==> config.mk <==
export PLATFORM = ihp-sg13g2
export DESIGN_NAME = countdown16
export DESIGN_NICKNAME = d
export VERILOG_FILES = /design/src/rtl/countdown16.sv
export SDC_FILE = /design/constraint.sdc
export NUM_CORES = 1
export LEC_CHECK = 0
export BUFFER_PORTS_ARGS = -buffer_cell sg13g2_buf_2
export CAP_MARGIN = 20
export CORE_AREA = 22 22 85 88
export CTS_CLUSTER_SIZE = 6
export DETAILED_ROUTE_END_ITERATION = 12
export DIE_AREA = 0 0 107 110
export GPL_ROUTABILITY_DRIVEN = 0
export PLACE_DENSITY = 0.77
export SLEW_MARGIN = 15
export SYNTH_ARGS = -nofsm -noshare
export SYNTH_HDL_FRONTEND = slang
export SYNTH_SLANG_ARGS = --single-unit
==> constraint.sdc <==
create_clock -name clk -period 1.4 [get_ports clk]
set_input_delay 0 -clock clk [delete_from_list [all_inputs] [get_ports clk]]
set_output_delay 0 -clock clk [all_outputs]
set_load 0.02 [all_outputs]
==> src/rtl/countdown16.sv <==
// Loadable countdown timer: decrements on qualified tick, pulses done at terminal count.
// Define COUNTDOWN16_AUTO_RELOAD_EN for periodic reload; otherwise one-shot.
module countdown16 #(
  parameter int unsigned WIDTH = 16
) (
  input  logic             clk,
  input  logic             reset,
  input  logic [WIDTH-1:0] in,
  input  logic             load,
  input  logic             start,
  input  logic             stop,
  input  logic             tick,
  output logic [WIDTH-1:0] out,
  output logic             running,
  output logic             done
);

  localparam logic [0:0] IDLE = 1'b0;
  localparam logic [0:0] RUN  = 1'b1;

`ifdef COUNTDOWN16_AUTO_RELOAD_EN
  localparam bit AutoReload = 1'b1;
`else
  localparam bit AutoReload = 1'b0;
`endif

  logic [WIDTH-1:0] out_q, out_d;
  logic [WIDTH-1:0] reload_q, reload_d;
  logic [0:0]       state_q, state_d;
  logic             done_q, done_d;

  always_comb begin
    out_d    = out_q;
    reload_d = reload_q;
    state_d  = state_q;
    done_d   = 1'b0;
    if (load) begin
      out_d    = in;
      reload_d = in;
      state_d  = IDLE;
    end else if (stop) begin
      // stop outranks start, so stop+start in IDLE is also a no-op
      if (state_q == RUN) state_d = IDLE;
    end else if (start && state_q == IDLE) begin
      if (out_q == '0) done_d = 1'b1;
      else             state_d = RUN;
    end else if (state_q == RUN && tick) begin
      if (out_q == WIDTH'(1)) begin
        done_d = 1'b1;
        if (AutoReload) begin
          out_d = reload_q;
        end else begin
          out_d   = '0;
          state_d = IDLE;
        end
      end else if (out_q != '0) begin
        out_d = out_q - WIDTH'(1);
      end
    end
  end

  always_ff @(posedge clk or posedge reset) begin
    if (reset) begin
      out_q    <= '0;
      reload_q <= '0;
      state_q  <= IDLE;
      done_q   <= 1'b0;
    end else begin
      out_q    <= out_d;
      reload_q <= reload_d;
      state_q  <= state_d;
      done_q   <= done_d;
    end
  end

  assign out     = out_q;
  assign running = (state_q == RUN);
  assign done    = done_q;

endmodule

==> flow_summary.ini, run 1 <==
[outcome]
run_status = completed

[route]
final_antenna_violating_net_count = 0
vias = 1096
routed_wl_per_cell_microns = 25.36
routed-wl-metal3_microns = 1897
wirelength_microns = 4818
drtPass1Iterations = 4
routedLengthmetal2_microns = 2738
wl_metal4_microns = 182
drc = 0
route.detailed.vias_per_inst = 5.768
initial_drt_markers = 72

[clock_tree]
number_of_clock_buffers_inserted_by_tritoncts = 5
cts_buffer_depth = 2
ctsRootBufferMaster = sg13g2_buf_2
tritoncts_clock_tree = done
clk_pin_slew_worst_paths_ns = 0.06
cts.sinks = 18
post_cts.resized_instances = 0
clk_latency_ns = 0.20
clock_tree.htree_level_count = 2

[logic_synthesis]
synth_simple_gate_area_share_pct = 26.95
post_synth_main_area_contributors = sg13g2_dfrbpq_1 46%, sg13g2_nor4_2 6.8%, sg13g2_o21ai_1 6.6%
synthesis.yosys.warnings = 1
post_synth.cell_area_avg_sq_um = 16.49
synth_comb_area_leader = simple AND/OR/NAND/NOR gates
synth_xor_xnor_area_share_pct = 6.073
synthesis.instances = 116
yosys-mux-area-fraction_pct = 4.744
syn_std_cell_area_sq_mm = 0.001912
synth_seq_area_share_pct = 46.11
dominantRegCellSynth = sg13g2_dfrbpq_1
ys_types = 25
synth_top_cell_by_area = sg13g2_dfrbpq_1
postSynthNetCount = 138
share_of_the_synthesized_area_in_compound_gates_ao_oa_aoi_oai_pct = 11.76
post_synthesis_register_bit_count = 18
synthTopCellsByCount = 18 x sg13g2_dfrbpq_1, 14 x sg13g2_o21ai_1, 11 x sg13g2_nand2_1, 8 x sg13g2_nor2_1, 7 x sg13g2_inv_1
yosys.cell_count.top_type = sg13g2_dfrbpq_1
synth.top_cell.area_share_pct = 46.11

[global_route]
grt.overflow.total = 0
globalRouteTotalUtil_pct = 5.984
grt_pass1_vias = 1087
initial_antenna_violation_count = 0
grt_first_pass_wirelength_microns = 7437
largest_net_degree_at_the_start_of_global_routing = 9

[floorplanning]
coreArea_sq_mm = 0.004041
initial_utilization_pct = 47.33
tapCellCount = 0
dieArea_sq_mm = 0.01177
i_o_pins = 40
fp-row-count = 17
dieWidth_microns = 107
vertical_die_dimension_microns = 110

[worst_setup_path]
critical_path_arrival_ns = 1.30
end_kind = flop
cp-start-kind = flop
crit_path_max_fanout = 8
path_class = reg -> reg
worst-endpoint-required_ns = 1.46

[layout]
antennaDiodeCount = 0
final_layout_size_suffix_gt1_share_pct = 27.37
syn2layout_area_growth_pct = 39.85
design.final.nets = 212

[sta]
post-route-period-util_pct = 88.45
fmax_ghz = 0.8076
final.setup.tns_ns = 0
fanout_violations = 0
finalHoldWorstSlack_ns = 0.02145
clock_skew_ns = 0.01526
final_max_slew_viol_count = 0
tightest_slew_ns = 0.2383
finalSetupViolCount = 0
finalCriticalPeriod_ns = 1.238
max_slew_margin_pct = 90.50
grt_setup_unrepaired = no
final_hold_viol_count = 0

[pwr]
leakagePower_nw = 103.8
vdd.ir_drop.worst_mv = 3.361
power.density_mw_per_mm2 = 436.0

[placed_design]
placement.io_buffers = 39
detailed_place_hpwl_microns = 3612

[run]
cap_violations = 0

[worst_hold_path]
timing.hold.worst.class = in -> reg
==> logic make-up (layout without fill, tap and decap cells) <==
kind of cell              after synthesis  in the layout
DFF                                    18             18
AOI/OAI and AO/OA                      24             24
xor gates and xnor gates                8              8
and+or+nand+nor                        49             49
muxes                                   5              5
buffers and inverters                  12             86
==> timing repair <==
item,4_1_cts,5_1_grt
setup buffers,0,2
endpoints found under the setup margin,0,5
hold buffers,17,0
endpoints found under the hold margin,15,0
==> layout make-up <==
class                   count  area [sq um]
fillers                   202          1366
clock inverters             2         10.89
flip-flops and latches     18         881.8
multi-input cells          86         947.1
clock buffers               5         45.36
repair buffers             72         751.2
inverters                   7         38.10
==> cell usage in the layout (no fill, tap or decap), drive strengths merged <==
master	count
and4	1
a22oi	4
o21ai	14
or2	3
and3	1
dfrbpq	18
mux2	5
dlygate4sd3	17
a21oi	6
inv	9
xnor2	5
nor3	3
xor2	3
nand2	11
nand2b	1
and2	3
nand3	1
nor2	8
nand3b	3
nand4	4
nor2b	3
buf	60
nor4	7
==> critical path: stages, from the launching register on <==
cell and delay (ns):
sg13g2_dfrbpq_1 0.24, sg13g2_nor4_2 0.18, sg13g2_buf_1 0.13, sg13g2_nand4_1 0.11, sg13g2_buf_1 0.15, sg13g2_nand4_1 0.11, sg13g2_o21ai_1 0.09, sg13g2_o21ai_1 0.09
==> stage by stage <==
stage / area [sq um] / cells / total power, mW / utilization (%) / worst slack (ns)
after global routing: 2674 / 190 / 1.212 / 66.19 / 0.06949
after CTS: 2658 / 188 / 1.167 / 65.78 / 0.04543
after global placement: 2324 / 164 / 0.9393 / 57.52 / 0.1893
after detailed placement: 2324 / 164 / 0.9475 / 57.52 / 0.06011
after floorplan: 1912 / 116 / 0.8641 / - / 0.1891
final: 2674 / 190 / 1.166 / 66.19 / 0.1617
==> worst paths after layout <==
| check | start | end | slack, ns | cells past startpoint |
|---|---|---|---|---|
| setup / recovery | out[0] | out[15] | 0.16 | 7 |
| hold / removal | in[7] | out[7] | 0.02 | 3 |
| setup reg to reg | out[0] | out[15] | 0.16 | 7 |
| hold reg to reg | out[7] | out[7] | 0.35 | 2 |
| max in group asynchronous | reset | out[5] | 1.03 | 3 |
| min in group asynchronous | reset | out[8] | 0.05 | 2 |
==> sequential cells by signal (all words and copies together), names as in the netlist <==
name	flops
out	16
done	1
running	1
==> where the power goes <==
group,total [mW],switching [mW],internal (mW)
Clock,0.200,0.124,0.0755
Combinational,0.196,0.0927,0.103
Sequential,0.770,0.0398,0.731
==> layer usage <==
| layer | share of wire (%) | vias up | global-route usage (%) |
|---|---|---|---|
| Metal1 | - | 567 | - |
| Metal4 | 3.8 | 0 | 0 |
| Metal5 | 0 | - | 0 |
| Metal2 | 57 | 500 | 16.42 |
| Metal3 | 39 | 29 | 8.408 |
(Power assumes the default switching activity.)
==> inputs of run 2 (changes only) <==
CELL_PAD_IN_SITES_DETAIL_PLACEMENT = 0   (was unset)
CELL_PAD_IN_SITES_GLOBAL_PLACEMENT = 1   (was unset)
CORE_AREA = unset   (was 22 22 85 88)
CORE_MARGIN = 22   (was unset)
CORE_UTILIZATION = 39   (was unset)
DIE_AREA = unset   (was 0 0 107 110)
PLACE_DENSITY = 0.79   (was 0.77)
==> flow_summary.ini, run 2 (synthesis gave the netlist of run 1 again) <==
[outcome]
run_status = completed

[sta]
post-route-period-util_pct = 90.01
tightest_slew_ns = 0.2345
finalSetupViolCount = 0
grt_setup_unrepaired = no
fanout_violations = 0
final.setup.tns_ns = 0
final_hold_viol_count = 0
max_slew_margin_pct = 90.65
finalCriticalPeriod_ns = 1.260
fmax_ghz = 0.7935
final_max_slew_viol_count = 0
clock_skew_ns = 0.001654

[global_route]
grt.overflow.total = 0
globalRouteTotalUtil_pct = 4.848
grt_pass1_vias = 1078
initial_antenna_violation_count = 0
largest_net_degree_at_the_start_of_global_routing = 9
grt_first_pass_wirelength_microns = 6638

[clock_tree]
cts.hold.buffers_added = 16
tritoncts_clock_tree = done
clock_tree.htree_level_count = 2
cts_buffer_depth = 2
cts.sinks = 18
clk_pin_slew_worst_paths_ns = 0.04
clk_latency_ns = 0.19
postCtsSetupRepairBufs = 0
number_of_clock_buffers_inserted_by_tritoncts = 5
post_cts.resized_instances = 0
ctsRootBufferMaster = sg13g2_buf_4

[layout]
most_frequent_cells_in_the_layout = 40 x sg13g2_buf_2, 18 x sg13g2_dfrbpq_1, 16 x sg13g2_dlygate4sd3_1, 14 x sg13g2_o21ai_1, 12 x sg13g2_buf_1
layout.cells.most_common = sg13g2_buf_2
syn2layout_area_growth_pct = 39.18
fillerInstances = 265
final_layout_size_suffix_gt1_share_pct = 27.42
antennaDiodeCount = 0
design.final.nets = 208
largest_reg_flops = 16

[route]
routed_wl_per_cell_microns = 22.80
route.detailed.vias_per_inst = 5.516
drtPass1Iterations = 4
vias = 1026
final_antenna_violating_net_count = 0
wirelength_microns = 4240
drc = 0
initial_drt_markers = 46

[floorplanning]
fp-row-count = 18
dieWidth_microns = 114.0
dieArea_sq_mm = 0.01300
i_o_pins = 40
initial_utilization_pct = 40.38
tapCellCount = 0
coreArea_sq_mm = 0.004736
vertical_die_dimension_microns = 114.0

[worst_setup_path]
worst-endpoint-required_ns = 1.47
crit_path_max_fanout = 7
r2r_setup_slack_ns = 0.14
critical_path_arrival_ns = 1.33
cp-start-kind = flop
crit_path_top_delay_cell = sg13g2_nand4_1
cpPeakStageDelay_ns = 0.26
end_kind = flop
path_cells = nor4_2 > nand4_1 > buf_1 > or2_1 > o21ai_1 > a22oi_1
path_class = reg -> reg

[pwr]
leakagePower_nw = 146.6
p_switching_mw = 0.2450
vdd.ir_drop.worst_mv = 2.795
comb_power_share_pct = 15.7
internal_power_mw = 0.9714
clock_network_fraction_of_design_power_pct = 20.8
total_power_mw = 1.217
power.density_mw_per_mm2 = 457.1
seqPwrFrac_pct = 63.5
power.share.switching_pct = 20.14

[placed_design]
placement.io_buffers = 39
detailed_place_hpwl_microns = 3377

[worst_hold_path]
timing.hold.worst.class = in -> reg

[run]
cap_violations = 0
-- run 2: layer usage --
metal   GRT usage, %  wire length (microns)  up-vias
Metal3         7.467                   1799       16
Metal5             0                      0        -
Metal1             -                      -      563
Metal4             0                     63        0
Metal2         12.62                   2377      447
-- run 2: power by group through the flow --
stage | clock (mW) | sequential [mW] | combinational, mW
6_report | 0.253 | 0.772 | 0.191
5_1_grt | 0.287 | 0.777 | 0.209
4_1_cts | 0.264 | 0.772 | 0.193
3_5_place_dp | 0 | 0.779 | 0.165
3_3_place_gp | 0 | 0.776 | 0.164
2_1_floorplan | 0 | 0.797 | 0.0673
-- run 2: metrics by stage --
stage / instance area (sq um) / utilization, % / hold slack [ns] / worst slack (ns) / std cells
after global placement: 2317 / 48.93 / 0.1640 / 0.2077 / 163
after CTS: 2662 / 56.21 / 0.008443 / 0.1302 / 186
after detailed placement: 2317 / 48.93 / 0.1664 / 0.1407 / 163
final: 2662 / 56.21 / 0.01597 / 0.1398 / 186
after floorplan: 1912 / - / 0.09939 / 0.1891 / 116
after global routing: 2662 / 56.21 / 0.01150 / 0.02983 / 186
-- run 2: worst paths after layout --
kind	endpoint	from	cells past startpoint
max	out[13]	out[0]	6
min	done	stop	3
max reg2reg	out[13]	out[0]	6
min reg2reg	out[7]	out[7]	2
max in group asynchronous	out[7]	reset	3
min in group asynchronous	out[2]	reset	2
-- run 2: final cells by class --
cell class | count | area, sq um | area share (%)
Timing Repair Buffer | 68 | 711.2 | 26.72
Sequential cell | 18 | 881.8 | 33.13
Multi-Input combinational cell | 86 | 947.1 | 35.58
Inverter | 7 | 38.10 | 1.431
Clock inverter | 2 | 10.89 | 0.4090
Clock buffer | 5 | 72.58 | 2.727
-- run 2: critical path, delay by kind of cell (launching register included) --
family	cells	cell delay [ns]
buf+inv	1	0.18
flops	1	0.23
compound gates	2	0.15
simple gates	3	0.57
==> inputs of run 3 (changes only) <==
==> constraint.sdc (replaced) <==
create_clock -name clk -period 1.4 [get_ports clk]
set_input_delay 0.14 -clock clk [delete_from_list [all_inputs] [get_ports clk]]
set_output_delay 0.14 -clock clk [all_outputs]
set_load 0.02 [all_outputs]
==> flow_summary.ini, run 3 (synthesis gave the netlist of run 1 again) <==
[clock_tree]
post_cts.resized_instances = 0
number_of_clock_buffers_inserted_by_tritoncts = 5
cts_buffer_depth = 2
clock_tree.htree_level_count = 2
ctsRootBufferMaster = sg13g2_buf_4
tritoncts_clock_tree = done
cts.hold.buffers_added = 0
clk_pin_slew_worst_paths_ns = 0.04
cts.sinks = 18
postCtsSetupRepairBufs = 0
clk_latency_ns = 0.19

[floorplanning]
dieWidth_microns = 114.0
tapCellCount = 0
coreArea_sq_mm = 0.004736
i_o_pins = 40
initial_utilization_pct = 40.38
fp-row-count = 18
dieArea_sq_mm = 0.01300
vertical_die_dimension_microns = 114.0

[worst_setup_path]
crit_path_max_fanout = 7
critical_path_arrival_ns = 1.30
path_class = reg -> reg
end_kind = flop
r2r.worst_path.cells = 6
cp-start-kind = flop
worst-endpoint-required_ns = 1.46

[sta]
final.setup.tns_ns = 0
fmax_ghz = 0.8063
clock_skew_ns = 0.004777
post-route-period-util_pct = 88.59
finalSetupViolCount = 0
grt_setup_unrepaired = no
finalCriticalPeriod_ns = 1.240
tightest_slew_ns = 0.2314
final_max_slew_viol_count = 0
max_slew_margin_pct = 90.77
fanout_violations = 0
finalHoldWorstSlack_ns = 0.1139
final_hold_viol_count = 0

[outcome]
run_status = completed

[layout]
largest_reg_flops = 16
layout.cells.most_common = sg13g2_buf_2
antennaDiodeCount = 0
most_frequent_cells_in_the_layout = 40 x sg13g2_buf_2, 18 x sg13g2_dfrbpq_1, 14 x sg13g2_o21ai_1, 13 x sg13g2_buf_1, 11 x sg13g2_nand2_1
final_layout_size_suffix_gt1_share_pct = 29.82
syn2layout_area_growth_pct = 25.90
design.final.nets = 193

[global_route]
globalRoutemetal4Util_pct = 0
globalRouteTotalUtil_pct = 4.783
grt_first_pass_wirelength_microns = 6408
initial_antenna_violation_count = 0
globalRoutemetal2Util_pct = 13.31
grt_pass1_vias = 1027
top_usage_layer = Metal2
grt.metal3_usage_pct = 6.729
grt.overflow.total = 0
largest_net_degree_at_the_start_of_global_routing = 9

[pwr]
power.density_mw_per_mm2 = 495.0
leakagePower_nw = 154.9
vdd.ir_drop.worst_mv = 3.046

[route]
drc = 0
vias = 977
initial_drt_markers = 101
wirelength_microns = 4090
routed_wl_per_cell_microns = 23.92
final_antenna_violating_net_count = 0
route.detailed.vias_per_inst = 5.713
drtPass1Iterations = 4

[worst_hold_path]
hold_path_depth = 3
timing.hold.worst.class = in -> reg

[placed_design]
placement.io_buffers = 39
detailed_place_hpwl_microns = 3419

[run]
cap_violations = 0
==> run 3: final cells by class <==
type | instances | area, sq um
fill | 294 | 2328
multi-input combinational | 86 | 947.1
sequential | 18 | 881.8
timing repair buffer | 53 | 457.2
clock buffer | 5 | 72.58
inverter | 7 | 38.10
clock inverter | 2 | 10.89
==> run 3: critical path, cell delays in order (launching register included) <==
cell             delay [ns]
sg13g2_dfrbpq_1        0.23
sg13g2_nor4_2          0.17
sg13g2_nand4_1         0.23
sg13g2_buf_1           0.17
sg13g2_or2_1           0.15
sg13g2_o21ai_1         0.10
sg13g2_a22oi_1         0.07
==> run 3: worst paths after layout <==
path | from | endpoint | slack (ns)
hold / removal | in[12] | out[12] | 0.11
hold reg to reg | out[7] | out[7] | 0.33
setup reg to reg | out[0] | out[13] | 0.16
setup / recovery | out[0] | out[13] | 0.16
max in group asynchronous | reset | out[14] | 0.90
min in group asynchronous | reset | out[2] | 0.19
==> run 3: routing by layer <==
| metal | wire [microns] | up-vias |
|---|---|---|
| Metal1 | - | 531 |
| Metal2 | 2246 | 433 |
| Metal3 | 1763 | 13 |
| Metal4 | 79 | 0 |
| Metal5 | 0 | - |
==> run 3: where the power goes <==
part | total, mW | switching (mW) | internal (mW)
Clock | 0.257 | 0.121 | 0.135
Sequential | 0.771 | 0.0370 | 0.734
Combinational | 0.164 | 0.0858 | 0.0784
Total | 1.19 | 0.244 | 0.948
==> run 3: per-stage QoR <==
stage / std cells / cell area, sq um / worst slack, ns / power, mW / util (%)
5_1_grt: 171 / 2408 / 0.03105 / 1.253 / 50.84
2_1_floorplan: 116 / 1912 / 0.1891 / 0.8641 / -
3_3_place_gp: 164 / 2324 / 0.2054 / 0.9407 / 49.08
3_5_place_dp: 164 / 2324 / 0.1542 / 0.9454 / 49.08
6_report: 171 / 2408 / 0.1597 / 1.192 / 50.84
4_1_cts: 171 / 2408 / 0.1431 / 1.204 / 50.84
